### config.mk
export PLATFORM = asap7
export DESIGN_NAME = header_stream_sequencer_flat
export DESIGN_NICKNAME = d
export VERILOG_FILES = /design/src/rtl/header_stream_sequencer_if.sv /design/src/rtl/header_stream_sequencer.sv /design/src/flat_wrapper.sv
export SDC_FILE = /design/constraint.sdc
export NUM_CORES = 1
export LEC_CHECK = 0
export BUFFER_PORTS_ARGS = -buffer_cell BUFx4_ASAP7_75t_R
export CORE_AREA = 1 1 21 21.2
export CORNER = TC
export DETAILED_ROUTE_END_ITERATION = 8
export DIE_AREA = 0 0 22 22.2
export HOLD_SLACK_MARGIN = 10.0
export PLACE_DENSITY_LB_ADDON = 0.12
export SLEW_MARGIN = 15
export SYNTH_ARGS = -nofsm -noshare
export SYNTH_HDL_FRONTEND = slang
export SYNTH_SLANG_ARGS = --single-unit
export TNS_END_PERCENT = 1
### constraint.sdc
# times in ps, capacitances in fF
create_clock -name clock -period 1340 [get_ports clock]
set_clock_uncertainty 15 [all_clocks]
set_input_delay 268 -clock clock [delete_from_list [all_inputs] [get_ports clock]]
set_output_delay 268 -clock clock [all_outputs]
set_load 5 [all_outputs]
### src/rtl/header_stream_sequencer_if.sv
// Section beat inputs and the merged set_bit output bus of the header stream sequencer.
// The sequencer uses the master view; the section producers and the bit packer use the slave view.
interface header_stream_sequencer_if #(
  parameter int NUM_SEC = 5,
  parameter int VAL_W   = 64
);
  logic [NUM_SEC-1:0]       sec_valid;
  logic [NUM_SEC*VAL_W-1:0] sec_val;
  logic [NUM_SEC*7-1:0]     sec_size;
  logic [NUM_SEC-1:0]       sec_last;
  logic [NUM_SEC-1:0]       sec_ready;
  logic                     out_valid;
  logic                     out_ready;
  logic [VAL_W-1:0]         out_val;
  logic [6:0]               out_size;
  logic                     out_flush;

  modport master (
    input  sec_valid, sec_val, sec_size, sec_last, out_ready,
    output sec_ready, out_valid, out_val, out_size, out_flush
  );

  modport slave (
    output sec_valid, sec_val, sec_size, sec_last, out_ready,
    input  sec_ready, out_valid, out_val, out_size, out_flush
  );
endinterface

### src/rtl/header_stream_sequencer.sv
// Walks enabled header sections in index order, forwards their bit beats onto one
// set_bit bus, pads sections to byte boundaries and records each section's start byte.
module header_stream_sequencer #(
  parameter int                 NUM_SEC    = 5,
  parameter int                 VAL_W      = 64,
  parameter int                 CNT_W      = 32,
  parameter logic [NUM_SEC-1:0] ALIGN_MASK = '1
) (
  input  logic                     clock,
  input  logic                     reset,
  input  logic                     start,
  input  logic [NUM_SEC-1:0]       sec_en,
  header_stream_sequencer_if.master bus,
  output logic                     busy,
  output logic                     done,
  output logic [CNT_W-1:0]         total_bits,
  output logic [NUM_SEC*CNT_W-1:0] sec_offset
);
  localparam int CUR_W = (NUM_SEC > 1) ? $clog2(NUM_SEC) : 1;

  typedef enum logic [2:0] {S_IDLE, S_SEL, S_XFER, S_PAD, S_DONE} state_t;

  state_t                   state_q, state_d;
  logic [CUR_W-1:0]         cur_q, cur_d, sel_idx;
  logic [NUM_SEC-1:0]       en_q, en_d;
  logic [CNT_W-1:0]         total_q, total_d, total_after;
  logic [NUM_SEC*CNT_W-1:0] offset_q, offset_d;
  logic [2:0]               pad_q, pad_d, pad_calc;
  logic [VAL_W-1:0]         cur_val;
  logic [6:0]               cur_size_raw, cur_size;
  logic                     cur_valid, cur_last, cur_align, has_next, pad_needed;

  // Mux the current section's beat and look up the next enabled section.
  always_comb begin
    cur_val      = '0;
    cur_size_raw = 7'd0;
    cur_valid    = 1'b0;
    cur_last     = 1'b0;
    cur_align    = 1'b0;
    sel_idx      = cur_q;
    has_next     = 1'b0;
    for (int i = NUM_SEC - 1; i >= 0; i--) begin
      sel_idx      = (en_q[i] && (CUR_W'(i) >= cur_q)) ? CUR_W'(i) : sel_idx;
      has_next     = has_next | (en_q[i] && (CUR_W'(i) > cur_q));
      cur_val      = (CUR_W'(i) == cur_q) ? bus.sec_val[i*VAL_W +: VAL_W] : cur_val;
      cur_size_raw = (CUR_W'(i) == cur_q) ? bus.sec_size[i*7 +: 7] : cur_size_raw;
      cur_valid    = (CUR_W'(i) == cur_q) ? bus.sec_valid[i] : cur_valid;
      cur_last     = (CUR_W'(i) == cur_q) ? bus.sec_last[i] : cur_last;
      cur_align    = (CUR_W'(i) == cur_q) ? ALIGN_MASK[i] : cur_align;
    end
    // Oversized beats are illegal; clamp rather than corrupt the bit count.
    cur_size    = (cur_size_raw > 7'd64) ? 7'd64 : cur_size_raw;
    total_after = total_q + CNT_W'(cur_size);
    pad_calc    = 3'd0 - total_after[2:0];
    pad_needed  = cur_align && (pad_calc != 3'd0);
  end

  // Pass sequencing: next state, counters and the set_bit bus drive.
  always_comb begin
    state_d       = state_q;
    cur_d         = cur_q;
    en_d          = en_q;
    total_d       = total_q;
    offset_d      = offset_q;
    pad_d         = pad_q;
    bus.sec_ready = '0;
    bus.out_valid = 1'b0;
    bus.out_val   = '0;
    bus.out_size  = 7'd0;
    bus.out_flush = 1'b0;
    case (state_q)
      S_IDLE: begin
        if (start) begin
          en_d     = sec_en;
          total_d  = '0;
          offset_d = '0;
          cur_d    = '0;
          state_d  = (sec_en == '0) ? S_DONE : S_SEL;
        end else begin
          state_d = S_IDLE;
        end
      end
      S_SEL: begin
        cur_d = sel_idx;
        for (int i = 0; i < NUM_SEC; i++) begin
          offset_d[i*CNT_W +: CNT_W] = (CUR_W'(i) == sel_idx) ? (total_q >> 3)
                                                                : offset_q[i*CNT_W +: CNT_W];
        end
        state_d = S_XFER;
      end
      S_XFER: begin
        bus.out_valid = cur_valid;
        bus.out_val   = cur_val;
        bus.out_size  = cur_size;
        bus.sec_ready = NUM_SEC'(bus.out_ready) << cur_q;
        bus.out_flush = cur_last && !pad_needed && !has_next;
        if (cur_valid && bus.out_ready) begin
          total_d = total_after;
          pad_d   = pad_calc;
          if (!cur_last) begin
            state_d = S_XFER;
          end else if (pad_needed) begin
            state_d = S_PAD;
          end else begin
            cur_d   = cur_q + CUR_W'(1);
            state_d = has_next ? S_SEL : S_DONE;
          end
        end else begin
          state_d = S_XFER;
        end
      end
      S_PAD: begin
        bus.out_valid = 1'b1;
        bus.out_size  = {4'd0, pad_q};
        bus.out_flush = !has_next;
        if (bus.out_ready) begin
          total_d = total_q + CNT_W'(pad_q);
          cur_d   = cur_q + CUR_W'(1);
          state_d = has_next ? S_SEL : S_DONE;
        end else begin
          state_d = S_PAD;
        end
      end
      S_DONE: state_d = S_IDLE;
      default: state_d = S_IDLE;
    endcase
  end

  // State and counter registers with synchronous reset.
  always_ff @(posedge clock) begin
    if (reset) begin
      state_q  <= S_IDLE;
      cur_q    <= '0;
      en_q     <= '0;
      total_q  <= '0;
      offset_q <= '0;
      pad_q    <= 3'd0;
    end else begin
      state_q  <= state_d;
      cur_q    <= cur_d;
      en_q     <= en_d;
      total_q  <= total_d;
      offset_q <= offset_d;
      pad_q    <= pad_d;
    end
  end

  assign busy       = (state_q == S_SEL) || (state_q == S_XFER) || (state_q == S_PAD);
  assign done       = (state_q == S_DONE);
  assign total_bits = total_q;
  assign sec_offset = offset_q;
endmodule
### src/flat_wrapper.sv
// flat-port wrapper written by rule: the top's interface ports become plain ports
module header_stream_sequencer_flat 
#(
  parameter int                 NUM_SEC    = 5,
  parameter int                 VAL_W      = 64,
  parameter int                 CNT_W      = 32,
  parameter logic [NUM_SEC-1:0] ALIGN_MASK = '1
)
  (clock, reset, start, sec_en, busy, done, total_bits, sec_offset, bus_sec_valid, bus_sec_val, bus_sec_size, bus_sec_last, bus_out_ready, bus_sec_ready, bus_out_valid, bus_out_val, bus_out_size, bus_out_flush);
  header_stream_sequencer_if #(.NUM_SEC(NUM_SEC), .VAL_W(VAL_W)) bus_i ();
  input  logic clock;
  input  logic reset;
  input  logic start;
  input  logic [NUM_SEC-1:0] sec_en;
  output logic busy;
  output logic done;
  output logic [CNT_W-1:0] total_bits;
  output logic [NUM_SEC*CNT_W-1:0] sec_offset;
  input wire logic [$bits(bus_i.sec_valid)-1:0] bus_sec_valid;
  input wire logic [$bits(bus_i.sec_val)-1:0] bus_sec_val;
  input wire logic [$bits(bus_i.sec_size)-1:0] bus_sec_size;
  input wire logic [$bits(bus_i.sec_last)-1:0] bus_sec_last;
  input wire logic [$bits(bus_i.out_ready)-1:0] bus_out_ready;
  output wire logic [$bits(bus_i.sec_ready)-1:0] bus_sec_ready;
  output wire logic [$bits(bus_i.out_valid)-1:0] bus_out_valid;
  output wire logic [$bits(bus_i.out_val)-1:0] bus_out_val;
  output wire logic [$bits(bus_i.out_size)-1:0] bus_out_size;
  output wire logic [$bits(bus_i.out_flush)-1:0] bus_out_flush;
  assign bus_i.sec_valid = bus_sec_valid;
  assign bus_i.sec_val = bus_sec_val;
  assign bus_i.sec_size = bus_sec_size;
  assign bus_i.sec_last = bus_sec_last;
  assign bus_i.out_ready = bus_out_ready;
  assign bus_sec_ready = bus_i.sec_ready;
  assign bus_out_valid = bus_i.out_valid;
  assign bus_out_val = bus_i.out_val;
  assign bus_out_size = bus_i.out_size;
  assign bus_out_flush = bus_i.out_flush;
  header_stream_sequencer #(.NUM_SEC(NUM_SEC), .VAL_W(VAL_W), .CNT_W(CNT_W), .ALIGN_MASK(ALIGN_MASK)) u_core (.clock(clock), .reset(reset), .start(start), .sec_en(sec_en), .bus(bus_i), .busy(busy), .done(done), .total_bits(total_bits), .sec_offset(sec_offset));
endmodule
# After elaboration in Yosys (flattened, before gate mapping)
# Index checks and enable logic that the tools add are counted.
# word_totals
regBits	206
in_bits	374
output_inout_bits	272
elab_cells	145
# classes
n_addsub	4
order_cmp	10
n_eq_ne	22
shifts	1
n_mux	61
bitwise_logic	3
n_reduce_logical	34
# ops
cell	count
$mux W64	6
$pmux W160 S2	1
$mux W32	8
$mux W160	1
$pmux W32 S3	1
$mux W3	17
$mux W7	6
$add A32 B3 Y32	1
$add A32 B7 Y32	1
$pmux W3 S4	2
$mux W1	15
$reduce_and A3 Y1	5
$ne A2 B1 Y1 const B	7
$pmux W7 S2	1
$logic_and A1 B1 Y1	13
$eq A2 B3 Y1 const A	4
$logic_not A3 Y1	3
$gt A7 B7 Y1 const B	1
$eq A1 B3 Y1 const A	2
$eq A3 B2 Y1 const B	2
$eq A3 B3 Y1 const A	2
$ge A1 B3 Y1 const A	2
$ge A2 B3 Y1 const A	2
$gt A2 B3 Y1 const A	2
other kinds (21)	30

# Longest topological paths before layout
# Gate-level depths: netlist (run 1).
# depth
word_depth	16
mapped_depth	15
ltp_nobuf	14

# Least setup slack after synthesis (run 1)
# Ideal clock, no wire load.
# synth_timing
path_kind	input-to-output
start	input port bus_sec_size[0]
end	output port bus_out_flush
arrival_ps	609.2
required_ps	1057.0
setup_slack_ps	447.8
path_stages	9
path_cell_list	AND2x2 > AO21x1 > AO22x1 > AO222x2 > NAND2x1 > FAx1 > AOI211x1 > OA21x2 > OA211x2
# synth_via
elab_chain_len	11
# synth_lines
item	line_no	source
start: declaration	flat_wrapper.sv:21	input wire logic [$bits(bus_i.sec_size)-1:0] bus_sec_size;
$mux W7 (*)	header_stream_sequencer.sv:46	cur_size_raw = (CUR_W'(i) == cur_q) ? bus.sec_size[i*7 +: 7] : cur_size_raw;
$gt A7 B7 Y1	header_stream_sequencer.sv:52	cur_size = (cur_size_raw > 7'd64) ? 7'd64 : cur_size_raw;
$mux W7 (*)	header_stream_sequencer.sv:52	
$add A32 B7 Y32 (*)	header_stream_sequencer.sv:53	total_after = total_q + CNT_W'(cur_size);
$sub A1 B3 Y3 (*)	header_stream_sequencer.sv:54	pad_calc = 3'd0 - total_after[2:0];
$reduce_bool A3 Y1 (*)	header_stream_sequencer.sv:55	pad_needed = cur_align && (pad_calc != 3'd0);
$logic_and A1 B1 Y1 (*)	header_stream_sequencer.sv:55	
$logic_not A1 Y1 (*)	header_stream_sequencer.sv:96	bus.out_flush = cur_last && !pad_needed && !has_next;
$logic_and A1 B1 Y1 (*) (2 in series)	header_stream_sequencer.sv:96	
$pmux W1 S2 (*)	header_stream_sequencer.sv:71	case (state_q)
end: declaration	flat_wrapper.sv:28	output wire logic [$bits(bus_i.out_flush)-1:0] bus_out_flush;
# Every way passes the cells marked *; elsewhere a longest branch is shown, timed or not.

# Final worst setup path (run 1)
# layout_timing
start	register u_core.cur_q[0]
end	output port bus_out_flush
# layout_via
elab_chain_len	16
word_cells_on_any_way	42
cone_classes	2 x add/sub; 5 x order compare; 4 x eq/ne; 17 x mux; 3 x bitwise; 11 x reduce/logical
# layout_lines
item	line_no	source
start: declaration	header_stream_sequencer.sv:24	logic [CUR_W-1:0] cur_q, cur_d, sel_idx;
start signal: assignment	header_stream_sequencer.sv:140	cur_q <= cur_d;
$eq A3 B3 Y1	header_stream_sequencer.sv:46, header_stream_sequencer.sv:48, header_stream_sequencer.sv:49	
$mux W7 (5 in series)	header_stream_sequencer.sv:46	
$gt A7 B7 Y1	header_stream_sequencer.sv:52	
$mux W7	header_stream_sequencer.sv:52	
$add A32 B7 Y32	header_stream_sequencer.sv:53	
$sub A1 B3 Y3	header_stream_sequencer.sv:54	
$reduce_bool A3 Y1	header_stream_sequencer.sv:55	
$logic_and A1 B1 Y1	header_stream_sequencer.sv:55	
$logic_not A1 Y1	header_stream_sequencer.sv:96	
$logic_and A1 B1 Y1 (2 in series)	header_stream_sequencer.sv:96	
$pmux W1 S2 (*)	header_stream_sequencer.sv:71	
# Marks and branches as above.

==> flow_summary.html, run 1 <==
<table>
<tr><th>Metric</th><th>Value</th></tr>
<tr><th colspan="2">Synth</th></tr>
<tr><td>Netlist area before placement</td><td>around 210 sq um</td></tr>
<tr><td>Portion of the post-synthesis area used by sequential elements</td><td>0.271</td></tr>
<tr><td>Ys async rst share</td><td>0</td></tr>
<tr><td>Synth Area per Inst</td><td>0.116 sq um</td></tr>
<tr><td>YS warnings</td><td>1</td></tr>
<tr><td>Leading register cell type out of synthesis</td><td>DFFHQNx1</td></tr>
<tr><td>Number of synthesized register bits</td><td>191</td></tr>
<tr><td>Cell count after synthesis</td><td>1766</td></tr>
<tr><td>Number of distinct standard cells referenced by the synthesized netlist</td><td>between 40 and 50</td></tr>
<tr><th colspan="2">STA</th></tr>
<tr><td>Number of hold violations in the final report</td><td>0</td></tr>
<tr><td>Tightest Pin Transition</td><td>between 200 and 300 ps</td></tr>
<tr><td>Slew headroom</td><td>0.198</td></tr>
<tr><td>Setup-failing EPs final</td><td>0</td></tr>
<tr><td>Final critical path time including I/O delays and setup</td><td>1071 ps</td></tr>
<tr><td>Setup slack of the critical path after layout</td><td>around 270 ps</td></tr>
<tr><td>Post-Route Setup TNS</td><td>0 ps</td></tr>
<tr><td>Upper clock frequency limit</td><td>0.934 GHz</td></tr>
<tr><td>Final slew viol count</td><td>0</td></tr>
<tr><td>Unrepaired setup endpoints after global routing</td><td>false</td></tr>
<tr><td>Final worst-path cycle share</td><td>0.799</td></tr>
<tr><th colspan="2">GRT</th></tr>
<tr><td>Aggregate global routing overflow</td><td>0</td></tr>
<tr><td>Global-route total usage across every layer</td><td>0.186</td></tr>
<tr><td>Largest net degree at the start of global routing</td><td>116</td></tr>
<tr><td>M4 track demand over resource</td><td>0.121</td></tr>
<tr><td>Routing usage on M2</td><td>0.374</td></tr>
<tr><td>GRT busiest layer</td><td>M2</td></tr>
<tr><td>Global-route M3 utilization</td><td>0.343</td></tr>
<tr><td>Number of global-route vias before repair</td><td>17775</td></tr>
<tr><td>Wire length of the first global-routing pass</td><td>approximately 11000 um</td></tr>
<tr><th colspan="2">Final layout</th></tr>
<tr><td>Layout overhead on the synthesized area</td><td>31.6%</td></tr>
<tr><td>Total inserted antenna cells</td><td>0</td></tr>
<tr><td>Fraction of layout cells with a size suffix above 1</td><td>0.538</td></tr>
<tr><td>Layout Utilization</td><td>0.678</td></tr>
<tr><td>Number of nets at the end of the flow</td><td>2639</td></tr>
<tr><td>Filler cell count in the final layout</td><td>2114</td></tr>
<tr><th colspan="2">Placement</th></tr>
<tr><td>Half-perimeter wire length of the detailed placement result</td><td>~6000 um</td></tr>
<tr><td>IO buf count</td><td>630</td></tr>
<tr><td>Final weighted congestion in routability-driven placement</td><td>between 0.6 and 0.7</td></tr>
<tr><td>Pre-CTS worst setup slack</td><td>367 ps</td></tr>
<tr><th colspan="2">Worst setup path</th></tr>
<tr><td>Type of element capturing the critical path</td><td>output pin</td></tr>
<tr><td>Setup slack, reg-to-reg</td><td>583 ps</td></tr>
<tr><td>CP Data Required Time</td><td>1057 ps</td></tr>
<tr><td>Arrival time at the worst endpoint</td><td>788 ps</td></tr>
<tr><td>Kind of critical path</td><td>reg2out</td></tr>
<tr><td>Element type at the critical path start</td><td>flip-flop</td></tr>
<tr><td>Cell with the largest stage delay on the worst path</td><td>DFFHQNx2</td></tr>
<tr><td>Largest fanout on the critical path</td><td>75</td></tr>
<tr><td>Delay of the slowest cell on the worst path</td><td>128 ps</td></tr>
<tr><td>Critical-path cell list</td><td>BUFx3, NOR2x2, AND2x4, AO222x2, NAND2x1, FAx1, AOI211x1, OA21x2, OA211x2, BUFx4</td></tr>
<tr><th colspan="2">Power and ir drop</th></tr>
<tr><td>Proportion of power drawn by flip-flops and latches</td><td>0.317</td></tr>
<tr><td>Worst voltage drop across the vdd grid</td><td>1190 uV</td></tr>
<tr><td>Power per Cell Area</td><td>2580 nW/um^2</td></tr>
<tr><td>Sw Pwr</td><td>about 0.26 mW</td></tr>
<tr><td>Internal Dissipation</td><td>0.433 mW</td></tr>
<tr><td>Total power after layout</td><td>0.696 mW</td></tr>
<tr><td>Static leakage</td><td>271 nW</td></tr>
<tr><td>Fraction of power consumed by combinational cells</td><td>0.455</td></tr>
<tr><td>Clock Power Share</td><td>0.227</td></tr>
<tr><td>Proportion of total power due to net switching</td><td>0.377</td></tr>
<tr><th colspan="2">Route</th></tr>
<tr><td>DR vias</td><td>20056</td></tr>
<tr><td>Vias per std cell</td><td>a little over 8</td></tr>
<tr><td>Post-route antenna net violation count</td><td>0</td></tr>
<tr><td>Wirelength per Cell</td><td>3.21 um</td></tr>
<tr><td>DRT Pass-1 Iters</td><td>4</td></tr>
<tr><td>Routed Wire Length</td><td>7770 um</td></tr>
<tr><td>First-iteration detailed-routing DRC count</td><td>568</td></tr>
<tr><td>DRC Markers</td><td>0</td></tr>
<tr><th colspan="2">Clocking</th></tr>
<tr><td>Maximum level of the CTS H-tree</td><td>4</td></tr>
<tr><td>Clock transition at path regs</td><td>22 ps</td></tr>
<tr><td>CTS Buffer Depth</td><td>2</td></tr>
<tr><td>Count of cells resized by post-cts repair</td><td>0</td></tr>
<tr><td>Total setup buffers inserted after CTS</td><td>0</td></tr>
<tr><td>CTS sink cnt</td><td>191</td></tr>
<tr><td>Number of hold buffers added after cts</td><td>0</td></tr>
<tr><td>TritonCTS clock tree</td><td>built</td></tr>
<tr><td>Root buffer cell</td><td>BUFx4</td></tr>
<tr><td>Number of buffers created by CTS</td><td>17</td></tr>
<tr><td>Clock latency reported for the late side of the worst-skew pair</td><td>90 ps</td></tr>
<tr><th colspan="2">Floorplan</th></tr>
<tr><td>Die height</td><td>22.2 um</td></tr>
<tr><td>Std-Cell Core Area</td><td>about 400 sq um</td></tr>
<tr><td>Full die area</td><td>about 490 sq um</td></tr>
<tr><td>Die W</td><td>22 um</td></tr>
<tr><td>Site row count</td><td>74</td></tr>
<tr><td>Ports placed on the boundary</td><td>around 650</td></tr>
<tr><td>Effective utilization at floorplan</td><td>0.515</td></tr>
<tr><th colspan="2">Run status</th></tr>
<tr><td>Run status</td><td>finished clean</td></tr>
<tr><th colspan="2">Worst hold path</th></tr>
<tr><td>Type of the worst min-delay path</td><td>reg2reg</td></tr>
<tr><th colspan="2">Job</th></tr>
<tr><td>Maxcap violations</td><td>0</td></tr>
</table>
## power by group through the flow
stage               Sequential, mW  Combinational (mW)  Clock [mW]
floorplan                    0.222               0.231           0
global placement             0.227               0.312           0
detailed placement           0.228               0.314           0
CTS                          0.221               0.315       0.158
global route                 0.222               0.327       0.163
finish                       0.221               0.317       0.158
## path summary, 6_finish.rpt
check                             start                    end  cells after the start
hold / removal    u_core.total_bits[20]  u_core.total_bits[20]                      1
setup / recovery        u_core.cur_q[0]          bus_out_flush                     10
hold reg to reg   u_core.total_bits[20]  u_core.total_bits[20]                      1
setup reg to reg        u_core.cur_q[0]  u_core.sec_offset[83]                      9
## routing by layer
metal	routed length, um	up-vias
M1	-	7204
M2	2440	10359
M3	3340	2028
M4	1390	449
M5	582	12
M6	4	4
M7	7	-
## flip-flops by register name, indices dropped and copies added (netlist names)
signal / cells
u_core.cur_q: 3
u_core.en_q: 5
u_core.pad_q: 3
u_core.sec_offset: 145
u_core.total_bits: 32
u_core.state_q: 3
## placed cells by master, fill, tap and decap left out, types with 3 or more instances in the layout
cell	Yosys	routed
AND2x2	213	213
AND2x4	7	7
AND3x1	44	44
AND4x1	6	6
AND5x1	7	7
AO211x2	5	5
AO21x1	203	203
AO221x1	16	16
AO222x2	69	69
AO22x1	69	69
AO32x1	14	13
AOI211x1	8	8
AOI21x1	11	11
AOI221x1	3	3
AOI22x1	5	5
BUFx10	0	16
BUFx3	6	13
BUFx4	0	631
CKINVDCx10	0	3
CKINVDCx12	0	3
DFFHQNx1	191	188
DFFHQNx2	0	3
FAx1	3	3
INVx1	210	209
NAND2x1	86	86
NOR2x1	61	61
NOR3x1	3	3
OA211x2	150	150
OA21x2	44	44
OAI21x1	20	20
OR2x2	21	21
OR3x1	50	50
OR4x1	19	19
OR5x1	5	5
TIELOx1	1	15
XNOR2x1	4	4
XNOR2x2	25	25
## final cells by class
class                      instances  area (sq um)  share of cell area
timing repair buffer             643          65.4               0.242
tie                               15         0.656             0.00243
multi-input combinational       1182           126               0.468
sequential                       191          55.7               0.206
clock buffer                      18          3.81              0.0141
tap                              148          4.32              0.0160
inverter                         212          9.36              0.0347
clock inverter                    14          4.45              0.0165
## synth_stat cells, types with 19 or more instances
cell type,number,area (sq um)
AND2x2,213,18.6
AND3x1,44,3.85
AO21x1,203,17.8
AO222x2,69,12.1
AO22x1,69,9.05
BUFx2,167,12.2
DFFHQNx1,191,55.7
INVx1,210,9.19
NAND2x1,86,7.52
NOR2x1,61,5.34
OA211x2,150,17.5
OA21x2,44,4.49
OAI21x1,20,2.33
OR2x2,21,1.84
OR3x1,50,4.37
OR4x1,19,1.94
XNOR2x2,25,4.01
## kinds of logic after synthesis
kind of cell | share of synthesized area
other | 0.000213
XOR/XNOR | 0.0229
flip-flops | 0.271
adder cells (fa/ha/maj) | 0.00426
AND/OR/NAND/NOR | 0.232
AO/OA/AOI/OAI | 0.356
buffers and inverters | 0.113
## per-stage QoR
stage | instances | cell area (sq um) | hold slack [ps]
global placement | 2391 | 262 | 61.5
finish | 2423 | 270 | 64.6
global route | 2423 | 270 | 66.8
detailed placement | 2391 | 262 | 63.2
CTS | 2423 | 270 | 63.1
floorplan | 1780 | 206 | 56.5
## critical path, delay by kind of cell, from the launching register on
kind	cells	cell delay, ps
compound gates	4	186
flops	1	128
simple gates	3	119
buf+inv	2	112
fa+ha+maj	1	107
Note: power is estimated with default switching activity, not from simulation.
==> inputs of run 2 (changes only) <==
ABC_AREA = 1   (was unset)
CORE_AREA = unset   (was 1 1 21 21.2)
CORE_ASPECT_RATIO = 0.7   (was unset)
CORE_UTILIZATION = 51   (was unset)
DIE_AREA = unset   (was 0 0 22 22.2)
clock period = 1090 ps   (was 1340 ps; I/O delays follow)
==> run 2 against run 1 <==
Sequential share of layout area about the same. Global-route usage up 0.21 points. Combinational power up 83%. Clock power up 56%. Sequential power up 33%. First-iteration DRC count up 15%. Utilization up 0.85 points.
==> flow_summary.html, run 2 <==
<table>
<tr><th>Metric</th><th>Value</th></tr>
<tr><th colspan="2">Final layout</th></tr>
<tr><td>Number of flip-flops under the largest register name</td><td>145 (unchanged)</td></tr>
<tr><td>Layout overhead on the synthesized area</td><td>32.3%</td></tr>
<tr><td>Commonest cells after routing, fill and taps aside</td><td>BUFx4, INVx1, OA21x2</td></tr>
<tr><td>Filler cell count in the final layout</td><td>2072 (-2.0%)</td></tr>
<tr><td>Fraction of layout cells with a size suffix above 1</td><td>0.492 (-0.0456)</td></tr>
<tr><td>Total inserted antenna cells</td><td>0 (unchanged)</td></tr>
<tr><td>Number of nets at the end of the flow</td><td>2683 (+1.7%)</td></tr>
<tr><td>Commonest non-fill, non-tap cell in the layout</td><td>BUFx4</td></tr>
<tr><th colspan="2">Placement</th></tr>
<tr><td>IO buf count</td><td>630 (unchanged)</td></tr>
<tr><td>Final weighted congestion in routability-driven placement</td><td>0.668 (-1.1%)</td></tr>
<tr><td>Half-perimeter wire length of the detailed placement result</td><td>6150 um (+0.71%)</td></tr>
<tr><th colspan="2">Floorplan</th></tr>
<tr><td>Ports placed on the boundary</td><td>646 (unchanged)</td></tr>
<tr><td>Full die area</td><td>484 sq um (-0.83%)</td></tr>
<tr><td>Die W</td><td>25.9 um (+18%)</td></tr>
<tr><td>Std-Cell Core Area</td><td>392 sq um (-1.5%)</td></tr>
<tr><td>Die height</td><td>18.7 um (-16%)</td></tr>
<tr><td>Site row count</td><td>61 (-18%)</td></tr>
<tr><td>Effective utilization at floorplan</td><td>0.519 (+0.00352)</td></tr>
<tr><th colspan="2">Worst hold path</th></tr>
<tr><td>Type of the worst min-delay path</td><td>reg2reg</td></tr>
<tr><td>Hold path startpoint</td><td>u_core.total_bits[20]</td></tr>
<tr><td>Count of cells along the worst hold path</td><td>2 (+1)</td></tr>
<tr><td>Worst hold endpoint</td><td>u_core.total_bits[20]</td></tr>
<tr><th colspan="2">STA</th></tr>
<tr><td>Unrepaired setup endpoints after global routing</td><td>false</td></tr>
<tr><td>Upper clock frequency limit</td><td>1.02 GHz</td></tr>
<tr><td>Final slew viol count</td><td>0 (unchanged)</td></tr>
<tr><td>Slew headroom</td><td>0.161 (-0.0371)</td></tr>
<tr><td>Setup-failing EPs final</td><td>0 (unchanged)</td></tr>
<tr><td>Number of hold violations in the final report</td><td>0 (unchanged)</td></tr>
<tr><td>Final critical path time including I/O delays and setup</td><td>978 ps</td></tr>
<tr><td>Final worst-path cycle share</td><td>0.897</td></tr>
<tr><td>Tightest Pin Transition</td><td>268 ps (+11.9 ps)</td></tr>
<tr><td>Post-Route Setup TNS</td><td>0 ps (unchanged)</td></tr>
<tr><td>Fin Hold WS</td><td>51.6 ps (-13.0 ps)</td></tr>
<tr><th colspan="2">Route</th></tr>
<tr><td>Wirelength per Cell</td><td>3.22 um (+0.48%)</td></tr>
<tr><td>Routed Wire Length</td><td>7870 um (+1.2%)</td></tr>
<tr><td>Vias per std cell</td><td>8.35 (+0.86%)</td></tr>
<tr><td>DR vias</td><td>20379 (+1.6%)</td></tr>
<tr><td>Post-route antenna net violation count</td><td>0 (unchanged)</td></tr>
<tr><td>First-iteration detailed-routing DRC count</td><td>653 (+15%)</td></tr>
<tr><td>DRC Markers</td><td>0 (unchanged)</td></tr>
<tr><td>DRT Pass-1 Iters</td><td>4 (unchanged)</td></tr>
<tr><th colspan="2">Power and ir drop</th></tr>
<tr><td>Static leakage</td><td>271 nW (about the same)</td></tr>
<tr><td>Worst voltage drop across the vdd grid</td><td>1770 uV (+49%)</td></tr>
<tr><td>Power per Cell Area</td><td>4150 nW/um^2 (+61%)</td></tr>
<tr><th colspan="2">Clocking</th></tr>
<tr><td>TritonCTS clock tree</td><td>built</td></tr>
<tr><td>CTS sink cnt</td><td>191 (unchanged)</td></tr>
<tr><td>Count of cells resized by post-cts repair</td><td>0 (unchanged)</td></tr>
<tr><td>Maximum level of the CTS H-tree</td><td>4 (unchanged)</td></tr>
<tr><td>Root buffer cell</td><td>BUFx8</td></tr>
<tr><td>Number of hold buffers added after cts</td><td>0 (unchanged)</td></tr>
<tr><td>Number of buffers created by CTS</td><td>17 (unchanged)</td></tr>
<tr><td>CTS Buffer Depth</td><td>2 (unchanged)</td></tr>
<tr><td>Clock transition at path regs</td><td>15 ps (-7 ps)</td></tr>
<tr><td>Total setup buffers inserted after CTS</td><td>0 (unchanged)</td></tr>
<tr><td>Clock latency reported for the late side of the worst-skew pair</td><td>83 ps (-8 ps)</td></tr>
<tr><th colspan="2">Synth</th></tr>
<tr><td>Number of synthesized register bits</td><td>191 (unchanged)</td></tr>
<tr><td>Synth Area per Inst</td><td>0.113 sq um (-2.9%)</td></tr>
<tr><td>YS warnings</td><td>1 (unchanged)</td></tr>
<tr><td>Netlist area before placement</td><td>204 sq um (-0.81%)</td></tr>
<tr><td>Ys async rst share</td><td>0 (unchanged)</td></tr>
<tr><td>Cell count after synthesis</td><td>1804 (+2.2%)</td></tr>
<tr><td>Synth top cells by count</td><td>INVx1, OA21x2, DFFHQNx1, AO21x1, BUFx2</td></tr>
<tr><td>Dominant cell by count in the synthesized netlist</td><td>INVx1</td></tr>
<tr><td>Cell type with the highest aggregate area in the netlist</td><td>DFFHQNx1</td></tr>
<tr><td>Largest cells by area after synthesis</td><td>DFFHQNx1, OA21x2, AO21x1</td></tr>
<tr><td>Number of distinct standard cells referenced by the synthesized netlist</td><td>41 (-8.9%)</td></tr>
<tr><td>Fraction of synthesized cell area taken by the top area cell type</td><td>0.274 (+0.00222)</td></tr>
<tr><td>Portion of the post-synthesis area used by sequential elements</td><td>0.274 (+0.00222)</td></tr>
<tr><td>Leading register cell type out of synthesis</td><td>DFFHQNx1</td></tr>
<tr><th colspan="2">Worst setup path</th></tr>
<tr><td>Element type at the critical path start</td><td>flip-flop</td></tr>
<tr><td>Delay of the slowest cell on the worst path</td><td>102 ps (-26 ps)</td></tr>
<tr><td>Worst R2R Path Depth</td><td>13 (+4)</td></tr>
<tr><td>Capturing point of the worst reg2reg path</td><td>u_core.sec_offset[83]</td></tr>
<tr><td>Type of element capturing the critical path</td><td>output pin</td></tr>
<tr><td>Kind of critical path</td><td>reg2out</td></tr>
<tr><td>Critical-path cell list</td><td>NAND2x2, NOR2x2, NAND2x1, AOI21x1, NOR2x2, NAND3x1, FAx1, NOR2x1, NAND2x1, AO21x1, INVx1, AO32x1, BUFx4</td></tr>
<tr><td>Critical R2R Launch</td><td>u_core.cur_q[2]</td></tr>
<tr><td>CP Data Required Time</td><td>857 ps (-200 ps)</td></tr>
<tr><td>Arrival time at the worst endpoint</td><td>745 ps (-43 ps)</td></tr>
<tr><td>Setup slack, reg-to-reg</td><td>257 ps (-325 ps)</td></tr>
<tr><td>Cell with the largest stage delay on the worst path</td><td>DFFHQNx1</td></tr>
<tr><td>Largest fanout on the critical path</td><td>72 (-4.0%)</td></tr>
<tr><th colspan="2">GRT</th></tr>
<tr><td>Number of global-route vias before repair</td><td>18103 (+1.8%)</td></tr>
<tr><td>Aggregate global routing overflow</td><td>0 (unchanged)</td></tr>
<tr><td>Largest net degree at the start of global routing</td><td>100 (-14%)</td></tr>
<tr><td>Wire length of the first global-routing pass</td><td>11000 um (+0.46%)</td></tr>
<tr><td>Global-route total usage across every layer</td><td>0.188 (+0.00214)</td></tr>
<tr><th colspan="2">Run status</th></tr>
<tr><td>Run status</td><td>finished clean</td></tr>
<tr><th colspan="2">Job</th></tr>
<tr><td>Maxcap violations</td><td>0 (unchanged)</td></tr>
</table>
## run 2: cell families after synthesis
group                    share of synthesized area
adder cells (fa/ha/maj)                    0.00301
AND/OR/NAND/NOR                              0.204
AO/OA/AOI/OAI                                0.378
flip-flops                                   0.274
buffers and inverters                        0.121
other                                     0.000215
XOR/XNOR                                    0.0206
## run 2: final cells by class
| cell class | instances | area [sq um] | area share |
|---|---|---|---|
| Multi-Input combinational cell | 1180 | 123 | 0.457 |
| Timing Repair Buffer | 641 | 65.3 | 0.243 |
| Sequential cell | 191 | 55.7 | 0.207 |
| Inverter | 260 | 11.5 | 0.0429 |
| Clock buffer | 24 | 7.26 | 0.0270 |
| Tap cell | 122 | 3.56 | 0.0132 |
| Clock inverter | 8 | 2.08 | 0.00774 |
| Tie cell | 15 | 0.656 | 0.00244 |
## run 2: through the flow
| step | cell area, sq um | power (mW) | std cells | util | worst slack [ps] |
|---|---|---|---|---|---|
| 3_3_place_gp | 260 | 0.867 | 2409 | 0.663 | 228 |
| 5_1_grt | 269 | 1.14 | 2441 | 0.687 | 90.5 |
| 3_5_place_dp | 260 | 0.872 | 2409 | 0.663 | 218 |
| 4_1_cts | 269 | 1.11 | 2441 | 0.687 | 131 |
| 6_report | 269 | 1.12 | 2441 | 0.687 | 112 |
| 2_1_floorplan | 204 | 0.731 | 1818 | - | 306 |
## run 2: per-layer routing
| metal | global-route usage | wire length (um) | vias up | part of all wire |
|---|---|---|---|---|
| M3 | 0.321 | 3140 | 2289 | 0.40 |
| M2 | 0.397 | 2430 | 10355 | 0.31 |
| M6 | 0 | 7 | 0 | 0.00089 |
| M4 | 0.123 | 1510 | 511 | 0.19 |
| M5 | 0.0968 | 776 | 6 | 0.099 |
| M1 | - | - | 7218 | - |
| M7 | 0 | 0 | - | 0 |
## run 2: worst max-delay path by stage
stage	startpoint	end	slack, ps	cells after the start
after floorplan	bus_sec_size[13]	bus_out_flush	306	13
after global placement	bus_sec_size[13]	bus_out_flush	228	14
after detailed placement	bus_sec_size[13]	bus_out_flush	218	14
after CTS	u_core.cur_q[2]	bus_out_flush	131	13
after global routing	u_core.cur_q[1]	bus_out_flush	91	13
final	u_core.cur_q[1]	bus_out_flush	112	13
## run 2: critical path, delay by kind of cell, from the launching register on
| family | cells | cell delay (ps) |
|---|---|---|
| flops | 1 | 102 |
| compound gates | 3 | 83 |
| fa+ha+maj | 1 | 84 |
| buf+inv | 2 | 47 |
| simple gates | 7 | 304 |
## run 2: power by group
| part | internal (mW) | switching (mW) |
|---|---|---|
| logic | 0.261 | 0.318 |
| registers | 0.270 | 0.0228 |
| clock network | 0.148 | 0.0979 |
==> inputs of run 3 (changes only) <==
ABC_CLOCK_PERIOD_IN_PS = 1090   (was unset)
GPL_TIMING_DRIVEN = 0   (was unset)
HOLD_SLACK_MARGIN = unset   (was 10.0)
==> run 3 against run 2 <==
Total power up 1.8%. Non-clock buffer count is 160 higher. Critical endpoint unchanged. Cell count is 6.6% higher. Setup slack improved by 110 ps. Fmax grew 13%.
==> flow_summary.html, run 3 (synthesis gave the netlist of run 2 again) <==
<table>
<tr><th>Metric</th><th>Value</th></tr>
<tr><th colspan="2">Worst setup path</th></tr>
<tr><td>Critical-path cell list</td><td>BUFx4, INVx1, NOR3x1, NOR2x1, NAND2x1, NOR2x2, BUFx12f, NAND3x1, FAx1, NOR2x1, NAND2x1, AO21x1, INVx1, AO32x1, BUFx4</td></tr>
<tr><td>Buffers &amp; Inverters on Critical Path</td><td>5 (+3)</td></tr>
<tr><td>Element type at the critical path start</td><td>input pin</td></tr>
<tr><td>Arrival time at the worst endpoint</td><td>633 ps (-111 ps)</td></tr>
<tr><td>Largest fanout on the critical path</td><td>10 (-86%)</td></tr>
<tr><td>Delay of the slowest cell on the worst path</td><td>89 ps (-13 ps)</td></tr>
<tr><td>Type of element capturing the critical path</td><td>output pin</td></tr>
<tr><td>CP Data Required Time</td><td>857 ps (about the same)</td></tr>
<tr><td>Kind of critical path</td><td>in2out</td></tr>
<tr><td>Cell class contributing the biggest share of worst-path delay</td><td>simple AND/OR/NAND/NOR gates</td></tr>
<tr><td>Cell with the largest stage delay on the worst path</td><td>FAx1</td></tr>
<tr><th colspan="2">Route</th></tr>
<tr><td>First-iteration detailed-routing DRC count</td><td>662 (+1.4%)</td></tr>
<tr><td>Vias per std cell</td><td>8.27 (-0.92%)</td></tr>
<tr><td>DRC Markers</td><td>0 (unchanged)</td></tr>
<tr><td>Routed Wire Length</td><td>8530 um (+8.4%)</td></tr>
<tr><td>DRT Pass-1 Iters</td><td>4 (unchanged)</td></tr>
<tr><td>Wirelength per Cell</td><td>3.28 um (+1.7%)</td></tr>
<tr><td>DR vias</td><td>21515 (+5.6%)</td></tr>
<tr><td>Post-route antenna net violation count</td><td>0 (unchanged)</td></tr>
<tr><th colspan="2">Power and ir drop</th></tr>
<tr><td>Static leakage</td><td>286 nW (+5.5%)</td></tr>
<tr><td>Total power after layout</td><td>1.14 mW (+1.8%)</td></tr>
<tr><td>Worst voltage drop across the vdd grid</td><td>1880 uV (+5.8%)</td></tr>
<tr><td>Power per Cell Area</td><td>4050 nW/um^2 (-2.6%)</td></tr>
<tr><th colspan="2">Clocking</th></tr>
<tr><td>Root buffer cell</td><td>BUFx8</td></tr>
<tr><td>Number of hold buffers added after cts</td><td>0 (unchanged)</td></tr>
<tr><td>TritonCTS clock tree</td><td>built</td></tr>
<tr><td>Maximum level of the CTS H-tree</td><td>4 (unchanged)</td></tr>
<tr><td>Number of buffers created by CTS</td><td>17 (unchanged)</td></tr>
<tr><td>Count of cells resized by post-cts repair</td><td>0 (unchanged)</td></tr>
<tr><td>CTS sink cnt</td><td>191 (unchanged)</td></tr>
<tr><td>Clock transition at path regs</td><td>16 ps (about the same)</td></tr>
<tr><td>Total setup buffers inserted after CTS</td><td>0 (unchanged)</td></tr>
<tr><td>CTS Buffer Depth</td><td>2 (unchanged)</td></tr>
<tr><td>Clock latency reported for the late side of the worst-skew pair</td><td>83 ps (about the same)</td></tr>
<tr><th colspan="2">STA</th></tr>
<tr><td>Final worst-path cycle share</td><td>0.795 (-0.102)</td></tr>
<tr><td>Tightest Pin Transition</td><td>110 ps (-158 ps)</td></tr>
<tr><td>Upper clock frequency limit</td><td>1.15 GHz (+13%)</td></tr>
<tr><td>Final slew viol count</td><td>0 (unchanged)</td></tr>
<tr><td>Final critical path time including I/O delays and setup</td><td>866 ps (-111 ps)</td></tr>
<tr><td>Setup slack of the critical path after layout</td><td>224 ps (+111 ps)</td></tr>
<tr><td>Fin Hold WS</td><td>51.6 ps (-0.0220 ps)</td></tr>
<tr><td>Setup-failing EPs final</td><td>0 (unchanged)</td></tr>
<tr><td>Post-Route Setup TNS</td><td>0 ps (unchanged)</td></tr>
<tr><td>Unrepaired setup endpoints after global routing</td><td>false</td></tr>
<tr><td>Slew headroom</td><td>0.655 (+0.493)</td></tr>
<tr><td>Number of hold violations in the final report</td><td>0 (unchanged)</td></tr>
<tr><th colspan="2">Placement</th></tr>
<tr><td>Pre-CTS worst setup slack</td><td>231 ps (+12.5 ps)</td></tr>
<tr><td>Half-perimeter wire length of the detailed placement result</td><td>7070 um (+15%)</td></tr>
<tr><td>Placed Area</td><td>272 sq um (+4.6%)</td></tr>
<tr><td>IO buf count</td><td>629 (-0.16%)</td></tr>
<tr><td>Final weighted congestion in routability-driven placement</td><td>0.655 (-2.0%)</td></tr>
<tr><td>Cell Count Post-Placement</td><td>2569 (+6.6%)</td></tr>
<tr><th colspan="2">GRT</th></tr>
<tr><td>Largest net degree at the start of global routing</td><td>20 (-80%)</td></tr>
<tr><td>Aggregate global routing overflow</td><td>0 (unchanged)</td></tr>
<tr><td>Number of global-route vias before repair</td><td>19104 (+5.5%)</td></tr>
<tr><td>Wire length of the first global-routing pass</td><td>11800 um (+6.8%)</td></tr>
<tr><td>Global-route total usage across every layer</td><td>0.203 (+0.0155)</td></tr>
<tr><th colspan="2">Final layout</th></tr>
<tr><td>Number of nets at the end of the flow</td><td>2843 (+6.0%)</td></tr>
<tr><td>Final design area excluding fillers</td><td>281 sq um (+4.5%)</td></tr>
<tr><td>Number of flip-flops under the largest register name</td><td>145 (unchanged)</td></tr>
<tr><td>Layout Utilization</td><td>0.717 (+0.0307)</td></tr>
<tr><td>Commonest cells after routing, fill and taps aside</td><td>BUFx4, INVx1, OA21x2</td></tr>
<tr><td>Filler cell count in the final layout</td><td>2097 (+1.2%)</td></tr>
<tr><td>Layout overhead on the synthesized area</td><td>38.2%</td></tr>
<tr><td>Commonest non-fill, non-tap cell in the layout</td><td>BUFx4</td></tr>
<tr><td>Filler-free cell count of the finished design</td><td>2601 (+6.6%)</td></tr>
<tr><td>Fraction of layout cells with a size suffix above 1</td><td>0.524 (+0.0316)</td></tr>
<tr><td>Total inserted antenna cells</td><td>0 (unchanged)</td></tr>
<tr><th colspan="2">Job</th></tr>
<tr><td>Maxcap violations</td><td>0 (unchanged)</td></tr>
<tr><th colspan="2">Run status</th></tr>
<tr><td>Run status</td><td>finished clean</td></tr>
<tr><th colspan="2">Floorplan</th></tr>
<tr><td>Effective utilization at floorplan</td><td>0.519 (unchanged)</td></tr>
<tr><td>Ports placed on the boundary</td><td>646 (unchanged)</td></tr>
<tr><td>Std-Cell Core Area</td><td>392 sq um (unchanged)</td></tr>
<tr><td>Full die area</td><td>484 sq um (unchanged)</td></tr>
<tr><td>Die W</td><td>25.9 um (unchanged)</td></tr>
<tr><td>Site row count</td><td>61 (unchanged)</td></tr>
<tr><td>Die height</td><td>18.7 um (unchanged)</td></tr>
<tr><th colspan="2">Worst hold path</th></tr>
<tr><td>Type of the worst min-delay path</td><td>reg2reg</td></tr>
</table>
run 3: area by class of cell:
class / instances / area, sq um / share of cell area
Clock buffer: 20 / 6.30 / 0.0224
Tap cell: 122 / 3.56 / 0.0126
Clock inverter: 12 / 3.13 / 0.0111
Inverter: 260 / 11.5 / 0.0409
Sequential cell: 191 / 55.7 / 0.198
Buffer: 172 / 13.1 / 0.0466
Timing Repair Buffer: 629 / 64.2 / 0.228
Multi-Input combinational cell: 1180 / 123 / 0.438
Tie cell: 15 / 0.656 / 0.00233
run 3: worst reg2reg max path, delay by kind of cell, from the launching register on:
family / cells / stage delay, ps
adders and majority gates: 1 / 89
buffers and inverters: 2 / 52
DFF: 1 / 66
and+or+nand+nor: 7 / 224
AOI/OAI and AO/OA: 5 / 92
run 3: final timing paths:
check	start	to	slack, ps	depth (start not counted)
hold / removal	u_core.total_bits[20]	u_core.total_bits[20]	52	2
setup reg to reg	u_core.cur_q[1]	u_core.cur_q[2]	541	15
setup / recovery	bus_sec_size[13]	bus_out_flush	224	15
hold reg to reg	u_core.total_bits[20]	u_core.total_bits[20]	52	2
run 3: where the power goes:
part / leakage [nW] / total (mW) / internal, mW / switching (mW)
clock: 12.0 / 0.234 / 0.133 / 0.101
combinational: 231 / 0.619 / 0.279 / 0.340
sequential: 42.9 / 0.286 / 0.270 / 0.0163
run 3: per-layer routing:
layer	part of all wire	routed length (um)	global-route usage	vias up
M6	0.0018	15	0	2
M5	0.10	856	0.111	24
M7	0	0	0	-
M4	0.21	1810	0.144	594
M2	0.30	2530	0.424	10887
M1	-	-	-	7535
M3	0.39	3310	0.339	2473
